`src/rtl/counter_ctrl.sv`:
```
`default_nettype none
// ============================================================================
// Module   : counter_ctrl
// Brief    : Queued command sequencer for an external up/down counter.
//            Optional RUN timeout is compiled in with CNT_CTRL_TIMEOUT_EN.
// Revision : 1.0
// ============================================================================
module counter_ctrl #(
    parameter int WIDTH      = 8,
    parameter int FIFO_DEPTH = 4,
    parameter int MAX_CYCLES = 300
) (
    input  logic             clk,
    input  logic             reset_n,
    input  logic             cmd_valid,
    output logic             cmd_ready,
    input  logic [1:0]       cmd_op,
    input  logic [WIDTH-1:0] cmd_data,
    output logic             cnt_load,
    output logic [WIDTH-1:0] cnt_din,
    output logic             cnt_enable,
    output logic             cnt_inc,
    output logic             cnt_dec,
    input  logic [WIDTH-1:0] cnt_count,
    output logic             rsp_valid,
    input  logic             rsp_ready,
    output logic [WIDTH-1:0] rsp_count,
    output logic             rsp_err,
    output logic             busy
);

    localparam int AW     = $clog2(FIFO_DEPTH);
    localparam int FIFO_W = WIDTH + 2;

    localparam logic [1:0] OP_LOAD  = 2'b00;
    localparam logic [1:0] OP_UP    = 2'b01;
    localparam logic [1:0] OP_DOWN  = 2'b10;
    localparam logic [1:0] OP_CLEAR = 2'b11;

    typedef enum logic [1:0] {
        S_IDLE = 2'd0,
        S_LOAD = 2'd1,
        S_RUN  = 2'd2,
        S_RESP = 2'd3
    } state_t;

    state_t             state_q;
    logic [1:0]         op_q;
    logic [WIDTH-1:0]   din_q;
    logic               load_q;
    logic               rsp_valid_q;
    logic               rsp_err_q;
    logic [WIDTH-1:0]   rsp_count_q;
    logic               resp_first_q;

    logic [FIFO_W-1:0]  fifo_mem [FIFO_DEPTH];
    logic [AW:0]        wr_ptr_q, wr_ptr_d;
    logic [AW:0]        rd_ptr_q, rd_ptr_d;
    logic               fifo_empty;
    logic               fifo_full;
    logic               push;
    logic               pop;
    logic [1:0]         head_op;
    logic [WIDTH-1:0]   head_data;

    logic               match;
    logic               timeout;
    logic               step;

    // Extra pointer bit distinguishes full from empty when the indices coincide.
    assign fifo_empty = (wr_ptr_q == rd_ptr_q);
    assign fifo_full  = (wr_ptr_q[AW] != rd_ptr_q[AW]) &&
                        (wr_ptr_q[AW-1:0] == rd_ptr_q[AW-1:0]);
    assign push       = cmd_valid && !fifo_full;
    assign pop        = (state_q == S_IDLE) && !fifo_empty;
    assign {head_op, head_data} = fifo_mem[rd_ptr_q[AW-1:0]];

    always_comb begin
        wr_ptr_d = wr_ptr_q;
        rd_ptr_d = rd_ptr_q;
        if (push) wr_ptr_d = wr_ptr_q + (AW+1)'(1);
        if (pop)  rd_ptr_d = rd_ptr_q + (AW+1)'(1);
    end

    always_ff @(posedge clk) begin
        if (push) fifo_mem[wr_ptr_q[AW-1:0]] <= {cmd_op, cmd_data};
    end

    always_ff @(posedge clk or negedge reset_n) begin
        if (!reset_n) begin
            wr_ptr_q <= '0;
            rd_ptr_q <= '0;
        end else begin
            wr_ptr_q <= wr_ptr_d;
            rd_ptr_q <= rd_ptr_d;
        end
    end

`ifdef CNT_CTRL_TIMEOUT_EN
    localparam int TW = $clog2(MAX_CYCLES + 1);

    logic [TW-1:0] run_cyc_q;

    // The MAX_CYCLES-th RUN cycle issues no step and hands off to RESP.
    assign timeout = (state_q == S_RUN) && (run_cyc_q == TW'(MAX_CYCLES - 1));

    always_ff @(posedge clk or negedge reset_n) begin
        if (!reset_n) begin
            run_cyc_q <= '0;
        end else if (state_q != S_RUN) begin
            run_cyc_q <= '0;
        end else begin
            run_cyc_q <= run_cyc_q + TW'(1);
        end
    end
`else
    assign timeout = 1'b0;
`endif

    assign match      = (cnt_count == din_q);
    assign step       = (state_q == S_RUN) && !match && !timeout;
    assign cnt_inc    = step && (op_q == OP_UP);
    assign cnt_dec    = step && (op_q == OP_DOWN);
    assign cnt_enable = cnt_inc || cnt_dec;

    always_ff @(posedge clk or negedge reset_n) begin
        if (!reset_n) begin
            state_q      <= S_IDLE;
            op_q         <= OP_LOAD;
            din_q        <= '0;
            load_q       <= 1'b0;
            rsp_valid_q  <= 1'b0;
            rsp_err_q    <= 1'b0;
            rsp_count_q  <= '0;
            resp_first_q <= 1'b0;
        end else begin
            case (state_q)
                S_IDLE: begin
                    if (pop) begin
                        op_q  <= head_op;
                        din_q <= (head_op == OP_CLEAR) ? '0 : head_data;
                        if (head_op == OP_LOAD || head_op == OP_CLEAR) begin
                            state_q <= S_LOAD;
                            load_q  <= 1'b1;
                        end else begin
                            state_q <= S_RUN;
                        end
                    end
                end
                S_LOAD: begin
                    load_q       <= 1'b0;
                    state_q      <= S_RESP;
                    rsp_valid_q  <= 1'b1;
                    rsp_err_q    <= 1'b0;
                    resp_first_q <= 1'b1;
                end
                S_RUN: begin
                    if (match || timeout) begin
                        state_q      <= S_RESP;
                        rsp_valid_q  <= 1'b1;
                        rsp_err_q    <= !match;
                        resp_first_q <= 1'b1;
                    end
                end
                S_RESP: begin
                    resp_first_q <= 1'b0;
                    if (resp_first_q) rsp_count_q <= cnt_count;
                    if (rsp_ready) begin
                        state_q     <= S_IDLE;
                        rsp_valid_q <= 1'b0;
                    end
                end
                default: state_q <= S_IDLE;
            endcase
        end
    end

    // The counter only reflects a load one cycle after the strobe, so the first
    // RESP cycle forwards the live count and later cycles replay the captured one.
    assign rsp_count = resp_first_q ? cnt_count : rsp_count_q;
    assign rsp_valid = rsp_valid_q;
    assign rsp_err   = rsp_err_q;
    assign cnt_load  = load_q;
    assign cnt_din   = din_q;
    assign cmd_ready = !fifo_full;
    assign busy      = (state_q != S_IDLE) || !fifo_empty;

endmodule
`default_nettype wire
```
`config.mk`:
```
export PLATFORM = asap7
export DESIGN_NAME = counter_ctrl
export DESIGN_NICKNAME = d
export VERILOG_FILES = /design/src/rtl/counter_ctrl.sv
export SDC_FILE = /design/constraint.sdc
export NUM_CORES = 1
export LEC_CHECK = 0
export BUFFER_PORTS_ARGS = -buffer_cell BUFx2_ASAP7_75t_R
export CORE_AREA = 1 1 13.4 13.6
export CORNER = BC
export DETAILED_ROUTE_END_ITERATION = 10
export DIE_AREA = 0 0 14.4 14.6
export GPL_TIMING_DRIVEN = 0
export SYNTH_ARGS = -nofsm -noshare
export SYNTH_HDL_FRONTEND = slang
export SYNTH_SLANG_ARGS = --single-unit
```
`constraint.sdc`:
```
# times in ps, capacitances in fF
create_clock -name clk -period 350 [get_ports clk]
set_input_delay 52.5 -clock clk [delete_from_list [all_inputs] [get_ports clk]]
set_output_delay 52.5 -clock clk [all_outputs]
set_load 1 [all_outputs]
```
==> key figures, run 1 <==
Clock tree
  • Number of buffers added by the clock tree synthesis step: 9
  • # resized after CTS: 0
  • Root buf cell: BUFx4
  • Clock insertion delay at the later pin of the skew report: 47 ps
  • CTS clock-pin slew for the worst setup and hold paths: 18 ps
  • Number of buffers on the longest clock path: 2
  • TritonCTS clock tree: done
  • Cts-stage hold buffer count: 0
  • Number of setup buffers added after CTS: 0
  • Sink count of the clock tree: 70
  • Maximum level of the CTS H-tree: 3

Finish
  • Number of filler cells placed in the layout: 780
  • Number of nets in the final layout: 470
  • Area added between synthesis and finish: 17.9%
  • Proportion of layout cells with a drive suffix above 1: 44.8%
  • Final instance area: 61.4 um2
  • Number of antenna repair diodes: 0

Synthesis
  • Sequential area share after synthesis: 44.2%
  • Post-synth ARST share: 42.9%
  • Most area-hungry cell type in the Yosys netlist: DFFHQNx1
  • Mean instance size in the synthesized netlist: 0.144 um2
  • Flops & latches, synth: 70
  • Cell variety after synth: 32
  • Total number of yosys warnings: 1
  • Combined area of all synthesized cells: 52.1 um2
  • Synth Instances: 363
  • Share of Yosys cell area claimed by the top area cell type: 22.4%
  • Cell with the most instances after synthesis: OA21x2
  • Flip-flop cell with the highest count after synthesis: DFFHQNx1
  • Ranking of synthesized cells by instance count: OA21x2 (41), DFFHQNx1 (40), NAND2x1 (40)
  • Synth area leaders: DFFHQNx1 (22%), DFFASRHQNx1 (22%), OA21x2 (8.0%)

Setup path
  • Kind of end point of the critical path: output port
  • Worst-path fanout max: 6
  • Critical path type: reg -> out
  • Critical-path top delay cell: DFFASRHQNx1
  • Worst path arrival time: 216 ps
  • Stage delay of the slowest cell on the critical path: 52 ps
  • Kind of start point of the critical path: flop
  • List of cells traversed by the critical path: XNOR2x2 > OR4x1 > OA211x2 > AND2x2 > BUFx2
  • Required time worst endpoint: 298 ps

Pwr
  • Clock share of power: 12.7%
  • Switching pwr: 0.000721 W
  • Part of the total power dissipated in combinational logic: 53.8%
  • PwrDens: 32,800 nW/um2
  • Overall power consumption: 0.00202 W
  • Worst VDD drop: 5220 uV
  • Internal Power: 0.00130 W
  • Proportion of total power due to net switching: 35.7%
  • Leakage power total: 34.2 nW
  • Flop pwr share: 33.5%

Route
  • Routed length per instance: 1.74 um
  • Total M3 wirelength after detailed routing: 441 um
  • Max Used Layer: M5
  • Number of vias per cell: 5.98
  • DRT M2 WL: 414 um
  • Total length of routed M4 wires: 64 um
  • Final routed wirelength across all metal layers: 950 um
  • Vias after detailed routing: 3,259
  • Number of remaining DRC errors: 0
  • Initial DRC count: 66
  • Detailed Routing Iterations Pass 1: 4
  • Antenna-violating nets left: 0

Floorplan
  • Placement Rows: 46
  • Boundary Pins: 46
  • Die Y: 14.6 um
  • Starting density of the core: 33.9%
  • Floorplan Core Area: 154 um2
  • Die Outline Area: 210 um2
  • Die span in x: 14.4 um

Place
  • Gp weighted congestion: 0.546
  • Port Buffers: 45
  • Placed wire-length estimate after detailed placement: 733 um
  • Setup slack at placement: 118 ps
  • Post-placement cell area: 59.3 um2

STA
  • Setup repair after global routing missed its margin: no
  • Slew Limit Headroom: 65.2%
  • Final Worst Setup Slack: 81.6 ps
  • Number of endpoints with negative hold slack in the final report: 0
  • Minimum clock period: 268 ps
  • Max Slew Vio Count: 0
  • Maximum frequency from static timing analysis: 3.73 GHz
  • Transition time at the pin with the least slew margin: 111 ps
  • Setup skew after layout: 2.86 ps
  • Final sum of negative setup slack: 0 ps
  • Final setup violation count: 0
  • Final clock period utilization by the worst path: 76.7%

Global route
  • Vias in the first global route: 3,225
  • Wire length of the first global-routing pass: 1570 um
  • Overall track demand over capacity in global routing: 5.85%
  • Aggregate global routing overflow: 0
  • Pin count of the biggest net entering global routing: 31

Status
  • Status: complete, no violations

Hold path
  • Worst min path class: in -> async

Flow run
  • Max_cap viols: 0
-- final timing paths --
kind / from / to / slack [ps] / cells after the start
min in group clk: cmd_data[5] / fifo_mem[3][5]$_DFFE_PP_ / 23 / 2
max in group asynchronous: reset_n / rd_ptr_q[1]$_DFFE_PN0P_ / 305 / 1
worst max register to register: wr_ptr_q[0]$_DFFE_PN0P_ / wr_ptr_q[2]$_DFFE_PN0P_ / 145 / 5
worst min-delay path: reset_n / wr_ptr_q[0]$_DFFE_PN0P_ / 14 / 1
worst max-delay path: cnt_din[3]$_DFFE_PN0P_ / cnt_enable / 82 / 5
worst min register to register: resp_first_q$_DFFE_PN0P_ / resp_first_q$_DFFE_PN0P_ / 40 / 1
-- per-layer routing --
metal | GRT usage (%) | vias to the layer above
M1 | - | 1343
M2 | 13.7 | 1757
M3 | 11.1 | 128
M4 | 1.68 | 31
M5 | 2.08 | 0
M6 | 0 | 0
M7 | 0 | -
-- worst max-delay path: cells and delay by family (launching register included) --
family	cells	cell delay, ps
AO/OA/AOI/OAI	1	29
flip-flops	1	52
buffers and inverters	1	13
XOR/XNOR	1	29
AND/OR/NAND/NOR	2	46
-- sequential cells by signal, indices dropped and copies added, names as in the netlist --
| register | flops |
|---|---|
| state_q | 2 |
| wr_ptr_q | 3 |
| cnt_load | 1 |
| rsp_valid | 1 |
| resp_first_q | 1 |
| op_q | 2 |
| rsp_count_q | 8 |
| rd_ptr_q | 3 |
| fifo_mem | 40 |
| cnt_din | 8 |
| rsp_err | 1 |
-- cell usage in the layout (no fill, tap or decap), types with 2 or more instances in the layout --
| cell type | n |
|---|---|
| XOR2x1 | 3 |
| TIEHIx1 | 30 |
| AO21x1 | 25 |
| OR4x1 | 3 |
| OA211x2 | 5 |
| BUFx3 | 6 |
| BUFx2 | 55 |
| AO211x2 | 2 |
| INVx1 | 22 |
| NAND3x1 | 2 |
| BUFx4f | 3 |
| INVx6 | 2 |
| OA21x2 | 41 |
| AO21x2 | 20 |
| AOI21x1 | 2 |
| OAI21x1 | 9 |
| AND2x2 | 24 |
| AND3x1 | 5 |
| NOR2x1 | 21 |
| OAI22x1 | 9 |
| NAND2x1 | 40 |
| OR2x2 | 11 |
| DFFHQNx1 | 40 |
| BUFx4 | 9 |
| AOI211x1 | 2 |
| BUFx6f | 4 |
| XNOR2x2 | 12 |
| XOR2x2 | 4 |
| OR3x1 | 4 |
| DFFASRHQNx1 | 30 |
-- cells by family (layout without fill, tap and decap cells) --
family                    Yosys count  in the layout  synth area share (%)
buffers and inverters              44            105                  5.82
other                               1             30                0.0840
and+or+nand+nor                   111            111                  19.1
xor gates and xnor gates           19             19                  5.93
DFF                                70             70                  44.2
AOI/OAI and AO/OA                 118            118                  24.8
-- power groups by stage --
stage          clock network [W]  logic, W  registers (W)
6_report                0.000256   0.00109       0.000676
5_1_grt                 0.000269   0.00114       0.000687
4_1_cts                 0.000260   0.00110       0.000678
3_5_place_dp                   0   0.00109       0.000688
3_3_place_gp                   0   0.00109       0.000686
2_1_floorplan                  0  0.000950       0.000675
-- layout make-up --
class | instances | area, um2 | area share (%)
clock buffer | 12 | 1.71 | 2.78
clock inverter | 4 | 0.408 | 0.664
timing repair buffer | 45 | 3.28 | 5.34
sequential | 70 | 23.0 | 37.5
inverter | 22 | 0.962 | 1.57
buffer | 22 | 2.07 | 3.37
tie | 30 | 1.31 | 2.14
multi-input combinational | 248 | 26.0 | 42.3
tap | 92 | 2.68 | 4.37
-- through the flow --
stage | hold WS (ps) | utilization, % | instances
floorplan | 35.6 | - | 392
global placement | 40.0 | 38.6 | 529
detailed placement | 40.3 | 38.6 | 529
CTS | 17.1 | 40.0 | 545
global route | 16.7 | 40.0 | 545
finish | 13.8 | 40.0 | 545
Note: power is estimated with default switching activity, not from simulation.
==> run 2, diff against run 1 <==
Settings changed: ABC_AREA set to 1, CORE_AREA 1 1 13.4 13.6 to 1 1 14 14.2, DIE_AREA 0 0 14.4 14.6 to 0 0 15 15.2.
Clock period 350 ps to 260 ps, I/O delays scaled along.
==> run 2 against run 1 <==
  * Critical path depth grew 2
  * Total power up 38%
  * Hold slack worse by 7.6 ps
  * Die area grew 8.4%
  * Synthesized cell count is 21% higher
  * Critical endpoint is now cnt_dec
  * Highest routed layer unchanged
==> key figures, run 2 <==
Synthesis
  • Synth area leaders: DFFHQNx1 (20%), DFFASRHQNx1 (20%), OAI21x1 (8.9%)
  • Flip-flop cell with the highest count after synthesis: DFFHQNx1
  • Flops & latches, synth: 70
  • Main combinational cell family by area after synthesis: simple AND/OR/NAND/NOR gates
  • Combined area of all synthesized cells: 57.4 um2
  • Ranking of synthesized cells by instance count: INVx1 (76), NOR2x1 (53), NAND2x1 (52)
  • Cell with the most instances after synthesis: INVx1
  • Sequential area share after synthesis: 40.1%
  • Cell variety after synth: 26
  • Total number of yosys warnings: 1
  • Most area-hungry cell type in the Yosys netlist: DFFHQNx1
  • Compound-cell area share of the yosys netlist: 21.9%
  • Mean instance size in the synthesized netlist: 0.130 um2
  • Synth Instances: 441
  • Adder-Cell Fraction of Synth Area: 0%
  • Share of Yosys cell area claimed by the top area cell type: 20.3%
  • XOR/XNOR Fraction of Synth Area: 4.80%
  • Post-synth ARST share: 42.9%
  • Area fraction in and, or, nand and nor cells after synthesis: 22.8%

Clock tree
  • Root buf cell: BUFx4
  • Sink count of the clock tree: 70
  • # resized after CTS: 0
  • Clock insertion delay at the later pin of the skew report: 48 ps
  • TritonCTS clock tree: done
  • Maximum level of the CTS H-tree: 3
  • CTS clock-pin slew for the worst setup and hold paths: 18 ps
  • Number of setup buffers added after CTS: 0
  • Number of buffers on the longest clock path: 2
  • Number of buffers added by the clock tree synthesis step: 9
  • Cts-stage hold buffer count: 0

STA
  • Final setup violation count: 0
  • Final Worst Setup Slack: 17.6 ps
  • Minimum clock period: 242 ps
  • Slew Limit Headroom: 68.1%
  • Max Slew Vio Count: 0
  • Setup repair after global routing missed its margin: no
  • Final sum of negative setup slack: 0 ps
  • Transition time at the pin with the least slew margin: 102 ps
  • Number of endpoints with negative hold slack in the final report: 0
  • Maximum frequency from static timing analysis: 4.13 GHz
  • Final clock period utilization by the worst path: 93.2%
  • Setup skew after layout: 3.49 ps

Floorplan
  • Die span in x: 15 um
  • Floorplan Core Area: 168 um2
  • Starting density of the core: 34.2%
  • Placement Rows: 48
  • Die Y: 15.2 um
  • Boundary Pins: 46
  • Die Outline Area: 228 um2

Finish
  • Number of flip-flops under the largest register name: 40
  • Final Instance Count excl. Fillers: 627
  • Most frequent standard cell in the layout excluding fill and tap cells: INVx1
  • Area added between synthesis and finish: 16.9%
  • Number of filler cells placed in the layout: 839
  • Number of nets in the final layout: 548
  • Commonest non-fill, non-tap cells in the layout: INVx1 (76), NOR2x1 (53), NAND2x1 (52)
  • Number of antenna repair diodes: 0
  • Proportion of layout cells with a drive suffix above 1: 25.6%

Setup path
  • Required time worst endpoint: 221 ps
  • Critical path type: reg -> out
  • Kind of start point of the critical path: flop
  • Kind of end point of the critical path: output port
  • Worst-path fanout max: 5
  • Worst path arrival time: 203 ps
  • Length in cells of the worst reg-to-reg path: 8

Global route
  • M2 Use GR: 13.6%
  • Wire length of the first global-routing pass: 1710 um
  • Vias in the first global route: 3,458
  • Routing usage on M3: 12.0%
  • Overall track demand over capacity in global routing: 5.90%
  • Layer with the highest usage after global routing: M2
  • Pin count of the biggest net entering global routing: 31
  • Aggregate global routing overflow: 0
  • Global routing usage on M4: 1.75%

Route
  • Routed length per instance: 1.67 um
  • Final routed wirelength across all metal layers: 1050 um
  • Initial DRC count: 65
  • Number of remaining DRC errors: 0
  • Number of vias per cell: 5.80
  • Vias after detailed routing: 3,637
  • Antenna-violating nets left: 0
  • Detailed Routing Iterations Pass 1: 2
  • DRT M2 WL: 455 um
  • Total length of routed M4 wires: 62 um
  • Total M3 wirelength after detailed routing: 508 um

Hold path
  • Worst min path class: in -> async

Place
  • Port Buffers: 45
  • Placed wire-length estimate after detailed placement: 782 um
  • Setup slack at placement: 57.4 ps
  • Placed Instances: 611
  • Gp weighted congestion: 0.552

Status
  • Status: complete, no violations

Pwr
  • PwrDens: 41,400 nW/um2
  • Worst VDD drop: 7760 uV
  • Leakage power total: 36.6 nW

Flow run
  • Max_cap viols: 0
-- run 2: changes by cell type after synthesis, sizes merged, moves of 7 or more --
| cell | previous run | this run |
|---|---|---|
| AND2 | 24 | 7 |
| OR2 | 11 | 1 |
| OAI21 | 9 | 44 |
| AOI22 | 1 | 8 |
| INV | 22 | 78 |
| AO21 | 45 | 35 |
| NAND2 | 40 | 66 |
| NOR2 | 21 | 53 |
| OA21 | 41 | 12 |
-- run 2: cell type report --
class	instances	area, um2	area share [%]
Tie cell	30	1.31	1.96
Multi-Input combinational cell	269	28.4	42.3
Tap cell	96	2.80	4.17
Buffer	23	2.45	3.65
Clock buffer	13	2.14	3.19
Clock inverter	3	0.219	0.326
Timing Repair Buffer	45	3.28	4.89
Inverter	78	3.46	5.15
Sequential cell	70	23.0	34.3
-- run 2: power by group --
| group | total, W | leakage [nW] | switching, W | internal, W |
|---|---|---|---|---|
| clock network | 0.000380 | 2.06 | 0.000155 | 0.000225 |
| logic | 0.00156 | 25.0 | 0.000895 | 0.000661 |
| registers | 0.000839 | 9.58 | 0.000115 | 0.000724 |
-- run 2: metrics by stage --
| stage | util (%) | hold slack [ps] | total power, W | area [um2] |
|---|---|---|---|---|
| floorplan | - | 22.1 | 0.00220 | 58.7 |
| global placement | 38.6 | 38.4 | 0.00241 | 64.7 |
| detailed placement | 38.6 | 38.3 | 0.00242 | 64.7 |
| CTS | 40.0 | 7.48 | 0.00280 | 67.1 |
| global route | 40.0 | 7.34 | 0.00289 | 67.1 |
| finish | 40.0 | 6.21 | 0.00278 | 67.1 |
-- run 2: worst max-delay path, cell delays in order, from the launching register on --
cell and delay [ps]:
DFFASRHQNx1 52, XOR2x2 29, NAND2x1 9, INVx1 8, NAND2x1 8, OAI21x1 23, NOR2x1 11, BUFx2 15
-- run 2: worst paths after layout --
| path | start | slack [ps] | endpoint |
|---|---|---|---|
| worst max-delay path | cnt_din[0]$_DFFE_PN0P_ | 18 | cnt_dec |
| worst min-delay path | reset_n | 6 | rsp_count_q[2]$_DFFE_PN0P_ |
| worst max register to register | rd_ptr_q[0]$_DFFE_PN0P_ | 53 | cnt_din[4]$_DFFE_PN0P_ |
| worst min register to register | cnt_load$_DFFE_PN0P_ | 38 | cnt_load$_DFFE_PN0P_ |
| max in group asynchronous | reset_n | 232 | cnt_din[6]$_DFFE_PN0P_ |
| min in group clk | rsp_ready | 10 | rsp_valid$_DFFE_PN0P_ |
-- run 2: cell families (layout without fill, tap and decap cells) --
logic type,after synthesis,after routing
XOR/XNOR,17,17
other,1,30
flip-flops,70,70
AO/OA/AOI/OAI,114,114
buffers and inverters,101,162
AND/OR/NAND/NOR,138,138
-- run 2: layer usage --
layer	vias to the layer above	part of all wire [%]
M7	-	0
M6	0	0
M5	0	1.9
M4	23	5.9
M3	124	49
M2	1988	43
M1	1502	-
==> run 3, diff against run 2 <==
Settings changed: CAP_MARGIN set to 15, CTS_BUF_LIST set to BUFx8_ASAP7_75t_R.
==> run 3 against run 2 <==
  * Combinational power barely moved
  * Non-clock buffer count did not move
  * Die area did not move
  * Setup slack improved by 7.9 ps
==> key figures, run 3 (same netlist as run 2, synthesis figures left out) <==
Floorplan
  • Floorplan Core Area: 168 um2
  • Die Outline Area: 228 um2
  • Die span in x: 15 um
  • Die Y: 15.2 um
  • Starting density of the core: 34.2%
  • Placement Rows: 48
  • Boundary Pins: 46

Global route
  • Wire length of the first global-routing pass: 1710 um
  • Overall track demand over capacity in global routing: 5.90%
  • Vias in the first global route: 3,452
  • Pin count of the biggest net entering global routing: 31
  • Aggregate global routing overflow: 0

STA
  • Transition time at the pin with the least slew margin: 110 ps
  • Setup skew after layout: 2.26 ps
  • Setup repair after global routing missed its margin: no
  • Final setup violation count: 0
  • Final Worst Setup Slack: 25.5 ps
  • Minimum clock period: 235 ps
  • Final clock period utilization by the worst path: 90.2%
  • Slew Limit Headroom: 65.7%
  • Final sum of negative setup slack: 0 ps
  • Number of endpoints with negative hold slack in the final report: 0
  • Maximum frequency from static timing analysis: 4.26 GHz
  • Max Slew Vio Count: 0

Place
  • Port Buffers: 45
  • Placed Instances: 611
  • Gp weighted congestion: 0.552
  • Setup slack at placement: 57.4 ps
  • Post-placement cell area: 64.7 um2
  • Placed wire-length estimate after detailed placement: 782 um

Finish
  • Commonest non-fill, non-tap cells in the layout: INVx1 (76), NOR2x1 (53), NAND2x1 (52)
  • Footprint of the multi-input gates: 28.4 um2
  • Number of nets in the final layout: 548
  • Layout Utilization: 39.9%
  • Final instance area: 67.0 um2
  • Area added between synthesis and finish: 16.6%
  • Number of filler cells placed in the layout: 842
  • Final Instance Count excl. Fillers: 627
  • Number of flip-flops under the largest register name: 40
  • Most frequent standard cell in the layout excluding fill and tap cells: INVx1
  • Number of antenna repair diodes: 0
  • Reg area: 23.0 um2
  • Proportion of layout cells with a drive suffix above 1: 25.6%

Setup path
  • Worst-path fanout max: 5
  • Kind of start point of the critical path: flop
  • Worst path arrival time: 196 ps
  • Length in cells of the worst reg-to-reg path: 10
  • Kind of end point of the critical path: output port
  • Required time worst endpoint: 221 ps
  • Critical path type: reg -> out

Pwr
  • PwrDens: 41,000 nW/um2
  • Internal Power: 0.00157 W
  • Proportion of total power due to net switching: 42.7%
  • Part of the total power dissipated in combinational logic: 56.7%
  • Switching pwr: 0.00117 W
  • Worst VDD drop: 7760 uV
  • Leakage power total: 36.4 nW
  • Clock share of power: 12.6%
  • Flop pwr share: 30.7%

Route
  • Vias after detailed routing: 3,629
  • Number of vias per cell: 5.79
  • Detailed Routing Iterations Pass 1: 3
  • Routed length per instance: 1.66 um
  • Final routed wirelength across all metal layers: 1040 um
  • Antenna-violating nets left: 0
  • Number of remaining DRC errors: 0
  • Initial DRC count: 43

Clock tree
  • Number of setup buffers added after CTS: 0
  • # resized after CTS: 0
  • Number of buffers added by the clock tree synthesis step: 9
  • TritonCTS clock tree: done
  • Maximum level of the CTS H-tree: 3
  • CTS clock-pin slew for the worst setup and hold paths: 12 ps
  • Clock insertion delay at the later pin of the skew report: 41 ps
  • Number of buffers on the longest clock path: 2
  • Root buf cell: BUFx8
  • Sink count of the clock tree: 70
  • Cts-stage hold buffer count: 0

Hold path
  • Worst min path class: in -> async

Status
  • Status: complete, no violations

Flow run
  • Max_cap viols: 0
==> run 3: power by group through the flow <==
stage          registers [W]  logic [W]  clock network, W
2_1_floorplan       0.000840    0.00136                 0
3_3_place_gp        0.000852    0.00155                 0
3_5_place_dp        0.000855    0.00157                 0
4_1_cts             0.000843    0.00157          0.000355
5_1_grt             0.000853    0.00164          0.000367
6_report            0.000841    0.00156          0.000346
==> run 3: per-layer routing <==
layer,vias to the layer above,track usage (%),wire length [um]
M6,0,0,0
M1,1501,-,-
M4,22,2.11,67
M2,1979,13.6,457
M3,127,11.8,500
M7,-,0,0
M5,0,1.12,18
==> run 3: cell type report <==
| class | count | area share (%) |
|---|---|---|
| Clock buffer | 10 | 2.61 |
| Tie cell | 30 | 1.96 |
| Timing Repair Buffer | 45 | 4.90 |
| Tap cell | 96 | 4.18 |
| Buffer | 23 | 3.66 |
| Multi-Input combinational cell | 269 | 42.4 |
| Clock inverter | 6 | 0.675 |
| Sequential cell | 70 | 34.4 |
| Inverter | 78 | 5.16 |
==> run 3: path summary, 6_finish.rpt <==
path / from / end / slack [ps]
min in group clk: rsp_ready / rsp_valid$_DFFE_PN0P_ / 18
min reg2reg: cnt_load$_DFFE_PN0P_ / cnt_load$_DFFE_PN0P_ / 38
min: reset_n / rsp_count_q[2]$_DFFE_PN0P_ / 11
max: cnt_din[1]$_DFFE_PN0P_ / cnt_dec / 25
max in group asynchronous: reset_n / wr_ptr_q[0]$_DFFE_PN0P_ / 223
max reg2reg: rd_ptr_q[0]$_DFFE_PN0P_ / state_q[0]$_DFFE_PN0P_ / 56
==> run 3: worst max-delay path: stages (launching register included) <==
cell	delay (ps)
DFFASRHQNx1	51
XOR2x2	29
NAND2x1	9
INVx1	8
NAND2x1	8
OAI21x1	23
NOR2x1	11
BUFx2	15
==> run 3: metrics by stage <==
step	total power [W]	hold WS (ps)
floorplan	0.00220	22.1
global placement	0.00241	38.4
detailed placement	0.00242	38.3
CTS	0.00277	14.8
global route	0.00286	15.3
finish	0.00274	11.4
